--- src/rtl/uart_frame_sender.sv ---
// Buffers FRAME_WORDS 16-bit samples, then sends them to a byte-wide UART
// transmitter as header, little-endian sample bytes and an XOR checksum.
module uart_frame_sender #(
    parameter int unsigned FRAME_WORDS = 16,
    parameter logic [7:0]  HEADER_BYTE = 8'hA5
) (
    input  logic        i_clk,
    input  logic        i_rst_n,
    input  logic        i_wr_en,
    input  logic [15:0] i_wr_data,
    output logic        o_tx_start,
    output logic [7:0]  o_tx_byte,
    input  logic        i_tx_busy,
    input  logic        i_tx_done,
    output logic        o_busy,
    output logic        o_frame_done,
    output logic        o_overflow
);

    localparam int unsigned IW = $clog2(FRAME_WORDS) + 1;
    localparam int unsigned AW = (FRAME_WORDS > 1) ? $clog2(FRAME_WORDS) : 1;
    localparam int unsigned PW = $clog2(2 * FRAME_WORDS + 2);
    localparam logic [PW-1:0] LAST_PTR = PW'(2 * FRAME_WORDS + 1);
    localparam logic [IW-1:0] FULL_M1  = IW'(FRAME_WORDS - 1);
    localparam logic [AW-1:0] LAST_RD  = AW'(FRAME_WORDS - 1);

    typedef enum logic [1:0] {
        FILL,
        SEND_REQ,
        WAIT_DONE,
        FINISH
    } state_t;

    state_t        state;
    logic [15:0]   mem [FRAME_WORDS];
    logic [IW-1:0] wr_idx;
    logic [PW-1:0] byte_ptr;
    logic [AW-1:0] rd_idx;
    logic          hi_sel;
    logic [7:0]    csum;
    logic [15:0]   rd_sample;
    logic [7:0]    cur_byte;
    logic          is_data;

    // Sample storage is never cleared; only the index is reset between frames.
    always_ff @(posedge i_clk) begin
        if (state == FILL && i_wr_en) begin
            mem[wr_idx[AW-1:0]] <= i_wr_data;
        end
    end

    always_comb begin
        rd_sample = mem[rd_idx];
        is_data   = (byte_ptr != '0) && (byte_ptr != LAST_PTR);
        if (byte_ptr == '0) begin
            cur_byte = HEADER_BYTE;
        end else if (byte_ptr == LAST_PTR) begin
            cur_byte = csum;
        end else begin
            cur_byte = hi_sel ? rd_sample[15:8] : rd_sample[7:0];
        end
    end

    always_ff @(posedge i_clk or negedge i_rst_n) begin
        if (!i_rst_n) begin
            state        <= FILL;
            wr_idx       <= '0;
            byte_ptr     <= '0;
            rd_idx       <= '0;
            hi_sel       <= 1'b0;
            csum         <= '0;
            o_tx_start   <= 1'b0;
            o_tx_byte    <= '0;
            o_busy       <= 1'b0;
            o_frame_done <= 1'b0;
            o_overflow   <= 1'b0;
        end else begin
            o_tx_start   <= 1'b0;
            o_frame_done <= 1'b0;
            if (i_wr_en && o_busy) begin
                o_overflow <= 1'b1;
            end
            case (state)
                FILL: begin
                    if (i_wr_en) begin
                        wr_idx <= wr_idx + 1'b1;
                        if (wr_idx == FULL_M1) begin
                            state  <= SEND_REQ;
                            o_busy <= 1'b1;
                        end
                    end
                end
                SEND_REQ: begin
                    if (!i_tx_busy) begin
                        o_tx_start <= 1'b1;
                        o_tx_byte  <= cur_byte;
                        if (is_data) begin
                            csum <= csum ^ cur_byte;
                        end
                        state <= WAIT_DONE;
                    end
                end
                WAIT_DONE: begin
                    if (i_tx_done) begin
                        if (byte_ptr == LAST_PTR) begin
                            state        <= FINISH;
                            o_frame_done <= 1'b1;
                        end else begin
                            byte_ptr <= byte_ptr + 1'b1;
                            state    <= SEND_REQ;
                            // Sample read pointer moves on after the high byte.
                            if (is_data) begin
                                hi_sel <= ~hi_sel;
                                if (hi_sel && rd_idx != LAST_RD) begin
                                    rd_idx <= rd_idx + 1'b1;
                                end
                            end
                        end
                    end
                end
                FINISH: begin
                    o_busy   <= 1'b0;
                    wr_idx   <= '0;
                    csum     <= '0;
                    byte_ptr <= '0;
                    rd_idx   <= '0;
                    hi_sel   <= 1'b0;
                    state    <= FILL;
                end
                default: state <= FILL;
            endcase
        end
    end

endmodule

--- config.mk ---
export PLATFORM = asap7
export DESIGN_NAME = uart_frame_sender
export DESIGN_NICKNAME = d
export VERILOG_FILES = /design/src/rtl/uart_frame_sender.sv
export SDC_FILE = /design/constraint.sdc
export NUM_CORES = 1
export LEC_CHECK = 0
export BUFFER_PORTS_ARGS = -buffer_cell BUFx4_ASAP7_75t_R
export CAP_MARGIN = 10
export CORE_MARGIN = 1.5
export CORE_UTILIZATION = 67
export CORNER = TC
export DETAILED_ROUTE_END_ITERATION = 10
export PLACE_DENSITY = 0.95
export SETUP_SLACK_MARGIN = 5.0
export SYNTH_ARGS = -nofsm -noshare
export SYNTH_HDL_FRONTEND = slang
export SYNTH_SLANG_ARGS = --single-unit
--- constraint.sdc ---
# times in ps, capacitances in fF
create_clock -name i_clk -period 520 [get_ports i_clk]
set_input_delay 104 -clock i_clk [delete_from_list [all_inputs] [get_ports i_clk]]
set_output_delay 104 -clock i_clk [all_outputs]
set_load 0.5 [all_outputs]
### Word level (Yosys, flattened, before mapping)

Memory sizes are Yosys's and may differ from the RTL's.
Cells that the tools add are included.

| word-level totals | value |
|---|---|
| output and inout port bits | 12 |
| bits in registers | 38 |
| RAM bits | 256 |
| memories | 1 |
| bits of input ports | 21 |

Memory list:

| name | depth | bits a word | read ports | clocked after memory_dff | write ports | line | text |
|---|---|---|---|---|---|---|---|
| mem | 16 | 16 | 1 | 0 | 1 | 35 | `logic [15:0] mem [FRAME_WORDS];` |

| cells by class | value |
|---|---|
| bitwise gates (word level) | 3 |
| $add $sub $neg | 3 |
| reductions and logical operators | 18 |
| equal/unequal tests | 15 |
| muxes and demuxes | 36 |

Operators with widths:

| operator | count |
|---|---|
| $mux 8 | 5 |
| $mux 4 | 4 |
| $pmux 8 s2 | 1 |
| $ne 2x2->1 const B | 7 |
| $mux 1 | 12 |
| $mux 6 | 2 |
| $pmux 6 s2 | 1 |
| $mux 2 | 5 |
| $pmux 5 s2 | 1 |
| $reduce_and 3->1 | 3 |
| $pmux 2 s4 | 1 |
| $pmux 4 s2 | 1 |
| $reduce_and 4->1 | 2 |
| $xor 8x8->8 | 1 |
| $add 6x1->6 const B | 1 |
| $eq 6x6->1 const B | 1 |
| $logic_not 6->1 | 1 |
| $ne 6x6->1 const B | 1 |
| $reduce_bool 2->1 | 3 |
| $reduce_bool 6->1 | 1 |
| $add 5x1->5 const B | 1 |
| $eq 5x4->1 const B | 1 |
| $mux 5 | 1 |
| $reduce_and 5->1 | 1 |
| other kinds (10) | 17 |

### Longest topological paths before layout

Gate-level depths: netlist of the first run.
An unclocked memory read counts as a cell.

| depth | value |
|---|---|
| depth after elaboration | 8 |
| gate-level depth with buffers | 10 |
| mapped depth without buffers | 7 |

### Worst setup path before layout of the first run

No wires, ideal clock.

| timing path | value |
|---|---|
| path type | in2reg |
| start point | input port i_wr_en |
| end point | memory mem[10][10] |
| setup slack | 188.2 ps |
| data arrival time | 313.8 ps |
| required time | 502.0 ps |
| library setup time | 18.0 ps |
| path buffers | 3 |
| cell stages on the path | 9 |
| path through | AND3x1 > BUFx3 > AND2x2 > AND2x2 > BUFx6f > NAND2x2 > BUFx3 > NAND2x1 > OA21x2 |

| on the way | value |
|---|---|
| cells in the longest elaborated chain, start to end | 3 |

Ends and longest elaborated chain:

| item | line | text |
|---|---|---|
| from (decl) | 9 | `input logic i_wr_en,` |
| $logic_and 1x1->1 | 47 | `if (state == FILL && i_wr_en) begin` |
| $mux 1 | 47 |  |
| $mux 1 (implied by the code) | 48 | `mem[wr_idx[AW-1:0]] <= i_wr_data;` |
| to (decl) | 35 |  |

Every way passes these cells.

### Worst setup path after layout of the first run

| timing path | value |
|---|---|
| start point | register rd_idx[1] |
| end point | register csum[2] |

| on the way | value |
|---|---|
| cells in the longest elaborated chain, start to end | 8 |

Ends and longest elaborated chain:

| item | line | text |
|---|---|---|
| from (decl) | 38 | `logic [AW-1:0] rd_idx;` |
| from (signal assigned) | 115 | `rd_idx <= rd_idx + 1'b1;` |
| $mem_v2 16x16 | n/a |  |
| $mux 8 | 60 | `cur_byte = hi_sel ? rd_sample[15:8] : rd_sample[7:0];` |
| $mux 8 | 57 | `end else if (byte_ptr == LAST_PTR) begin` |
| $mux 8 | 55 | `if (byte_ptr == '0) begin` |
| $xor 8x8->8 | 98 | `csum <= csum ^ cur_byte;` |
| $mux 8 | 97 | `if (is_data) begin` |
| $mux 8 | 94 | `if (!i_tx_busy) begin` |
| $pmux 8 s2 | 83 | `case (state)` |
| to (signal assigned) | 98 |  |
| to (decl) | 40 | `logic [7:0] csum;` |

Every way passes these cells. The select of a mux whose other input is x is not followed.
A chain may end at the register's enable or synchronous reset.

==> results of run 1 <==
cell type report:
cell class	instances	area share, %
Inverter	119	2.493
Clock buffer	55	3.639
Tie cell	38	0.7918
Tap cell	126	1.750
Timing Repair Buffer	57	2.736
Multi-Input combinational cell	1015	46.08
Clock inverter	3	0.09029
Sequential cell	294	42.42
where the power goes:
part           switching [mW]  leakage [nW]  internal (mW)  total (mW)
combinational           0.578          96.9          0.711        1.29
clock                   0.232          9.97          0.267       0.499
sequential              0.237          63.9           1.21        1.45
total                    1.05           171           2.19        3.24
cell usage after synthesis, types with 33 or more instances:
master	n
AO21x1	272
NAND2x1	154
DFFHQNx1	256
OR3x1	33
AND2x2	59
DFFASRHQNx1	38
OA21x2	73
INVx1	118
NOR2x1	206
BUFx2	105
AND3x1	35
OA211x2	88
metal layers:
metal | wire (um) | part of all wire [%] | track usage (%)
M2 | 1354 | 34 | 28.24
M3 | 1980 | 49 | 23.57
M4 | 616 | 15 | 2.407
M5 | 86 | 2.1 | 1.923
M6 | 1 | 0.025 | 0
M7 | 1 | 0.025 | 0
state kept, by name (all words and copies together), names as in the netlist:
register,flops
o_frame_done,1
o_tx_byte,8
wr_idx,5
mem,256
rd_idx,4
o_busy,1
o_tx_start,1
csum,8
o_overflow,1
byte_ptr,6
hi_sel,1
state,2
layout by cell type, fill, tap and decap left out, types with 21 or more instances in the layout:
cell type      n
AND2x2        59
AND3x1        35
AO21x1       272
BUFx3         21
BUFx4         38
BUFx8         30
DFFASRHQNx1   38
DFFHQNx1     256
INVx1        119
NAND2x1      154
NOR2x1       206
OA211x2       88
OA21x2        73
OR3x1         33
TIEHIx1       38
through the flow:
stage	power, mW	utilization (%)
finish	3.239	71.42
global route	3.326	71.42
CTS	3.221	71.42
detailed placement	2.737	68.76
global placement	2.709	68.76
floorplan	2.615	-
worst max-delay path by stage:
stage	from	endpoint	slack [ps]
finish	rd_idx[1]	csum[2]	50
CTS	rd_idx[0]	csum[2]	109
global route	rd_idx[1]	csum[7]	62
floorplan	i_wr_en	mem[10][10]	188
global placement	i_wr_en	mem[6][5]	107
detailed placement	i_wr_en	mem[6][2]	99
worst reg2reg max path: cells and delay by family (launching register included):
kind                   cells  stage delay, ps
and+or+nand+nor            3             212
buffers and inverters      2              89
AOI/OAI and AO/OA          3              87
DFF                        1              63
cell families (layout without fill, tap and decap cells):
group | Yosys count | in the layout | share of synthesized area [%]
AO/OA/AOI/OAI | 500 | 500 | 25.44
AND/OR/NAND/NOR | 511 | 511 | 22.38
other | 1 | 38 | 0.02177
buffers and inverters | 244 | 234 | 7.518
XOR/XNOR | 4 | 4 | 0.3193
flip-flops | 294 | 294 | 44.32
==> flow_summary.toml, run 1 <==
[status]
status = "complete, no violations"

[synthesis]
synth-async-reset-ratio_pct = 12.93
synth_top_cell_area_share_pct = 37.15
yosysWarnings = 1
synth.distinct_cells = 37
synth_flop_cell = "DFFHQNx1"
ys_seq_area_share_pct = 44.32
yosys_register_bits = 294
syn_area_um2 = 200.9
syn-instance-count = 1554
synth_area_per_cell_um2 = 0.1293
ys_top_cells_by_area = "DFFHQNx1, AO21x1, NOR2x1"
synth_area_leader_cell = "DFFHQNx1"

[floorplan]
core_um2 = 293.9
num_rows = 63
ios = 33
die_area_um2 = 412.8
initial_core_util_pct = 68.36
die_x_um = 20.32
die_h_um = 20.32

[timing]
worst_slew_pin_slew_ps = 248.5
fmax_mhz = 2127
fin_crit_ps = 470.1
holdWs_ps = 24.68
slew_violations = 0
setup_viol_count_final = 0
fin_crit_sh_pct = 90.41
rsz0062_at_grt = "false"
fin_worst_skew_ps = 8.409
fin_tns_setup_ps = 0
hold_violations = 0
worst_slack_ps = 49.88
maxSlewHeadroom_pct = 22.33

[worst_setup_path]
reg2reg_depth = 8
critPathArrivalTime_ps = 545
end_kind = "flop"
cp-start-kind = "flop"
rrSetupSlack_ps = 50
r2r_start = "rd_idx[1]"
cp_cell_sequence = "BUFx6f -> NOR2x1 -> BUFx3 -> AO221x1 -> OAI22x1 -> OA21x2 -> AND4x1 -> OR2x2"
critical_path_buf_inv_count = 2
cpMaxStageDelayCell = "NOR2x1"
slowest_delay_ps = 87
crit_family = "simple AND/OR/NAND/NOR gates"
path_depth = 8
required_ps = 595
cp_max_fo = 92
path_class = "reg -> reg"
r2r_end = "csum[2]"

[place]
pre_cts_ws_ps = 98.93
dpl_cell_area_um2 = 202.1
place_inst = 1649
routabilityCongestion = 0.5853
port_buffers = 32
dp.final_hpwl_um = 2566

[clocking]
insertion_delay_ps = 96
cts_root_buf = "BUFx4"
cts_resized = 0
numCtsBuffers = 34
cts_tree = "done"
cts_hold_buf = 0
cts_setup_buffers = 0
htreeDepth = 2
cts.sinks = 294
cts.clk_slew.worst_paths_ps = 16
clockBufferDepth = 3

[final_layout]
diodes = 0
area_growth_pct = 4.477
final_cells = 1707
fin_area_um2 = 209.9
fill_cells = 1325
regArea_um2 = 89.05
nNetsFinal = 1580
multiInputGateArea_um2 = 96.72
drive_gt1_share_pct = 23.40

[global_route]
grt_pass1_vias = 12120
gr-usage-all-layers_pct = 11.55
grt_start_max_net_pins = 122
grt_first_pass_wirelength_um = 6242
overflow = 0

[drt]
drtIter0Drc = 537
totalWireLength_um = 4041
vias = 13880
wire_per_inst_um = 2.367
vias_per_cell = 8.128
antenna_left = 0
first_pass_iters = 4
route.detailed.drc = 0

[job]
drv_cap = 0

[power]
p_leak_nw = 170.7
peakVddDrop_mv = 6.921
power_density_nw_per_um2 = 15430

[min_path]
hold_class = "in -> async"
(Power assumes the default switching activity.)
==> run 2: changes to the inputs <==
PLACE_DENSITY = default   (was 0.95)
PLACE_DENSITY_LB_ADDON = 0.08   (was default)
==> run 2 against run 1 <==
Clock power rose by 8.4%. Hold slack lost 2.6 ps. Count of clock-buffer cells in the layout grew 5. Critical path depth shrank 1. Sequential cell count stayed put. Fmax is 11% higher. Worst setup slack gained 45 ps. Via count is 2.1% lower. Largest power group unchanged. Register-to-register slack improved by 45 ps. Sequential share of layout area fell by 0.18 points. Largest cell class unchanged.
==> flow_summary.toml, run 2 (same netlist as run 1, synthesis figures left out) <==
[timing]
rsz0062_at_grt = "false"
fmax_mhz = 2351
fin_tns_setup_ps = 0
maxSlewHeadroom_pct = 31.13
worst_slack_ps = 94.66
slew_violations = 0
worst_slew_pin_slew_ps = 220.4
hold_violations = 0
fin_crit_ps = 425.3
fin_crit_sh_pct = 81.80
fin_worst_skew_ps = 7.836
holdWs_ps = 22.07
setup_viol_count_final = 0

[status]
status = "complete, no violations"

[clocking]
cts_resized = 0
numCtsBuffers = 36
htreeDepth = 2
cts_setup_buffers = 0
cts_tree = "done"
cts_hold_buf = 0
cts_root_buf = "BUFx4"
insertion_delay_ps = 97
clockBufferDepth = 3
cts.clk_slew.worst_paths_ps = 16
cts.sinks = 294

[drt]
vias_per_cell = 7.949
drtIter0Drc = 352
wire_per_inst_um = 2.422
antenna_left = 0
m2_length_um = 1543
route.detailed.drc = 0
first_pass_iters = 4
vias = 13580
routed-wl-m3_um = 1948
totalWireLength_um = 4140
wl_m4_um = 526

[min_path]
hold_class = "in -> async"

[final_layout]
drive_gt1_share_pct = 23.56
fill_cells = 1506
diodes = 0
nNetsFinal = 1579
largest_reg_flops = 256
fin_area_um2 = 210.8
area_growth_pct = 4.913
final_util_pct = 71.72
final_common_cell = "AO21x1"
layout_common_cells = "AO21x1, DFFHQNx1, NOR2x1"

[job]
drv_cap = 0

[floorplan]
core_um2 = 293.9
die_x_um = 20.32
ios = 33
die_area_um2 = 412.8
initial_core_util_pct = 68.36
die_h_um = 20.32
num_rows = 63

[worst_setup_path]
slowest_delay_ps = 83
critPathArrivalTime_ps = 511
path_class = "reg -> reg"
cp-start-kind = "flop"
cpMaxStageDelayCell = "OA211x2"
reg2reg_depth = 7
required_ps = 606
cp_cell_sequence = "BUFx10 -> OA211x2 -> OR3x1 -> AO33x2 -> AO221x1 -> AO21x1 -> AO22x2"
end_kind = "flop"
cp_max_fo = 159

[global_route]
grt_first_pass_wirelength_um = 6373
overflow = 0
grt_pass1_vias = 12050
gr-usage-all-layers_pct = 11.99
grt_start_max_net_pins = 160

[place]
port_buffers = 32
pre_cts_ws_ps = 110.1
routabilityCongestion = 0.5723
dp.final_hpwl_um = 2560
dpl_cell_area_um2 = 202.0

[power]
p_leak_nw = 172.4
power_density_nw_per_um2 = 15530
peakVddDrop_mv = 6.305
## run 2: where the power goes
group	switching [mW]	total, mW	leakage (nW)	internal [mW]
logic	0.574	1.28	97.1	0.710
clock network	0.238	0.541	11.4	0.304
registers	0.233	1.45	63.9	1.22
## run 2: cell type report
class / count / area, um^2 / area share (%)
multi-input combinational: 1015 / 96.72 / 45.88
clock inverter: 3 / 0.2187 / 0.1037
sequential: 294 / 89.05 / 42.25
clock buffer: 60 / 8.573 / 4.067
inverter: 119 / 5.234 / 2.483
timing repair buffer: 54 / 5.657 / 2.684
tie: 38 / 1.662 / 0.7885
tap: 126 / 3.674 / 1.743
## run 2: per-layer routing
metal	global-route usage (%)	part of all wire [%]
M5	2.649	2.9
M7	0	0
M2	29.22	37
M3	24.09	47
M4	2.510	13
M6	0	0
## run 2: worst max-delay path, delay by kind of cell, from the launching register on
kind,cells,cell delay [ps]
buf+inv,1,50
flops,1,72
compound gates,5,226
simple gates,1,29
## run 2: path summary, 6_finish.rpt
| path | start | end | slack, ps |
|---|---|---|---|
| min | i_rst_n | byte_ptr[5] | 22 |
| min reg2reg | mem[10][7] | mem[10][7] | 65 |
| max in group asynchronous | i_rst_n | o_tx_start | 465 |
| min in group i_clk | i_wr_en | o_overflow | 37 |
| max | rd_idx[0] | o_tx_byte[6] | 95 |
| max reg2reg | rd_idx[0] | o_tx_byte[6] | 95 |
## run 2: metrics by stage
stage               instances  power [mW]
finish                   1709       3.274
detailed placement       1646       2.736
global route             1709       3.370
floorplan                1591       2.615
global placement         1646       2.720
CTS                      1709       3.263
==> run 3: changes to the inputs <==
CORE_UTILIZATION = 63   (was 67)
clock period = 446 ps   (was 520 ps; I/O delays follow)
==> run 3 against run 2 <==
Routed wire length up 4.9%. Sequential cell count unchanged. Utilization down 3.5 points. Count of clock-buffer cells in the layout up 2. Largest power group unchanged. Register-to-register slack worse by 75 ps. Combinational power up 19%. Largest cell class unchanged. Critical endpoint is now csum[7]. Sequential share of layout area down 0.50 points. Worst setup slack worse by 75 ps. Clock power up 17%. Design area up 1.2%. Sequential power up 17%.
==> flow_summary.toml, run 3 (same netlist as run 1, synthesis figures left out) <==
[timing]
fin_crit_sh_pct = 95.50
worst_slew_pin_slew_ps = 213.1
maxSlewHeadroom_pct = 33.41
fin_tns_setup_ps = 0
fin_worst_skew_ps = 7.314
fmax_mhz = 2348
slew_violations = 0
rsz0062_at_grt = "false"
setup_viol_count_final = 0
fin_crit_ps = 425.9
hold_violations = 0

[worst_setup_path]
cpMaxStageDelayCell = "DFFASRHQNx1"
cp-start-kind = "flop"
rrSetupSlack_ps = 20
end_kind = "flop"
required_ps = 521
reg2reg_depth = 8
r2r_end = "csum[7]"
cp_cell_sequence = "BUFx24 -> AND2x2 -> AO21x1 -> AO221x1 -> OAI22x1 -> OA21x2 -> AND4x1 -> OR2x2"
path_class = "reg -> reg"
critPathArrivalTime_ps = 501
r2r_start = "rd_idx[0]"
crit_family = "simple AND/OR/NAND/NOR gates"
critical_path_buf_inv_count = 1
cp_max_fo = 159
slowest_delay_ps = 77

[floorplan]
die_area_um2 = 435.1
core_um2 = 312.7
num_rows = 65
die_x_um = 20.86
ios = 33
initial_core_util_pct = 64.25
die_h_um = 20.86

[final_layout]
diodes = 0
nNetsFinal = 1602
final_common_cell = "AO21x1"
largest_reg_flops = 256
drive_gt1_share_pct = 24.75
fill_cells = 1619
final_cells = 1738
layout_common_cells = "AO21x1, DFFHQNx1, NOR2x1"
area_growth_pct = 6.168

[clocking]
cts_root_buf = "BUFx4"
cts_tree = "done"
htreeDepth = 2
cts_resized = 0
cts.clk_slew.worst_paths_ps = 16
insertion_delay_ps = 97
cts_setup_buffers = 0
cts.sinks = 294
numCtsBuffers = 36
clockBufferDepth = 3
cts_hold_buf = 0

[global_route]
grt_pass1_vias = 11860
grt_first_pass_wirelength_um = 6548
gr-usage-all-layers_pct = 11.81
overflow = 0
grt_start_max_net_pins = 160

[drt]
vias = 13820
wire_per_inst_um = 2.498
antenna_left = 0
drtIter0Drc = 358
totalWireLength_um = 4342
vias_per_cell = 7.949
route.detailed.drc = 0
first_pass_iters = 4

[power]
p_sw_share_pct = 31.89
power.share.clock_pct = 16.4
power_density_nw_per_um2 = 17990
seqPwrFrac_pct = 44.0
p_int_mw = 2.614
p_leak_nw = 177.2
p_switching_mw = 1.224
peakVddDrop_mv = 4.587
p_comb_share_pct = 39.6

[min_path]
hold_class = "in -> async"

[job]
drv_cap = 0

[place]
dp.final_hpwl_um = 2723
routabilityCongestion = 0.5930
port_buffers = 32
place_inst = 1673

[status]
status = "complete, no violations"
-- run 3: cell count changes in the layout (fill, tap and decap cells not counted) --
cell,delta
BUFx2,+1
BUFx4f,+3
BUFx8,-1
BUFx3,+22
BUFx10,-1
BUFx24,+1
-- run 3: routing by layer --
metal	global-route usage, %	vias to the layer above	wire [um]	part of all wire [%]
M6	0	0	0	0
M4	2.923	87	551	13
M7	0	-	0	0
M2	29.48	7565	1662	38
M1	-	5239	-	-
M5	2.147	2	100	2.3
M3	23.06	922	2027	47
-- run 3: worst register-to-register path: stages (launching register included) --
cell	delay (ps)
DFFASRHQNx1	77
BUFx24	50
AND2x2	123
AO21x1	24
AO221x1	31
OAI22x1	19
OA21x2	30
AND4x1	31
OR2x2	19
-- run 3: power groups by stage --
stage	clock [mW]	combinational [mW]	sequential, mW
after floorplan	0	1.38	1.67
after global placement	0	1.49	1.71
after detailed placement	0	1.50	1.71
after CTS	0.630	1.51	1.69
after global routing	0.657	1.59	1.71
final	0.631	1.52	1.69
-- run 3: area by class of cell --
type | count | area (um^2) | area share (%)
Tap cell | 130 | 3.791 | 1.777
Inverter | 119 | 5.234 | 2.454
Multi-Input combinational cell | 1015 | 96.72 | 45.34
Clock buffer | 62 | 8.617 | 4.039
Tie cell | 38 | 1.662 | 0.7792
Timing Repair Buffer | 77 | 8.019 | 3.759
Clock inverter | 3 | 0.2187 | 0.1025
Sequential cell | 294 | 89.05 | 41.75
-- run 3: worst max path at each step --
stage / depth (start not counted) / to / startpoint / slack [ps]
finish: 8 / csum[7] / rd_idx[0] / 20
global route: 7 / csum[6] / rd_idx[0] / 42
CTS: 7 / o_tx_byte[6] / rd_idx[0] / 59
detailed placement: 7 / o_tx_byte[6] / rd_idx[0] / 67
global placement: 7 / o_tx_byte[6] / rd_idx[0] / 71
floorplan: 8 / csum[0] / rd_idx[1] / 120
-- run 3: stage by stage --
step	worst slack [ps]	instance area, um^2	utilization (%)	hold slack, ps	total power, mW
finish	20.07	213.3	68.21	8.285	3.837
floorplan	120.3	202.5	-	61.85	3.049
CTS	58.82	213.3	68.21	9.364	3.825
global route	42.13	213.3	68.21	5.190	3.949
detailed placement	66.82	204.5	65.38	64.16	3.210
global placement	71.11	204.5	65.38	64.17	3.194
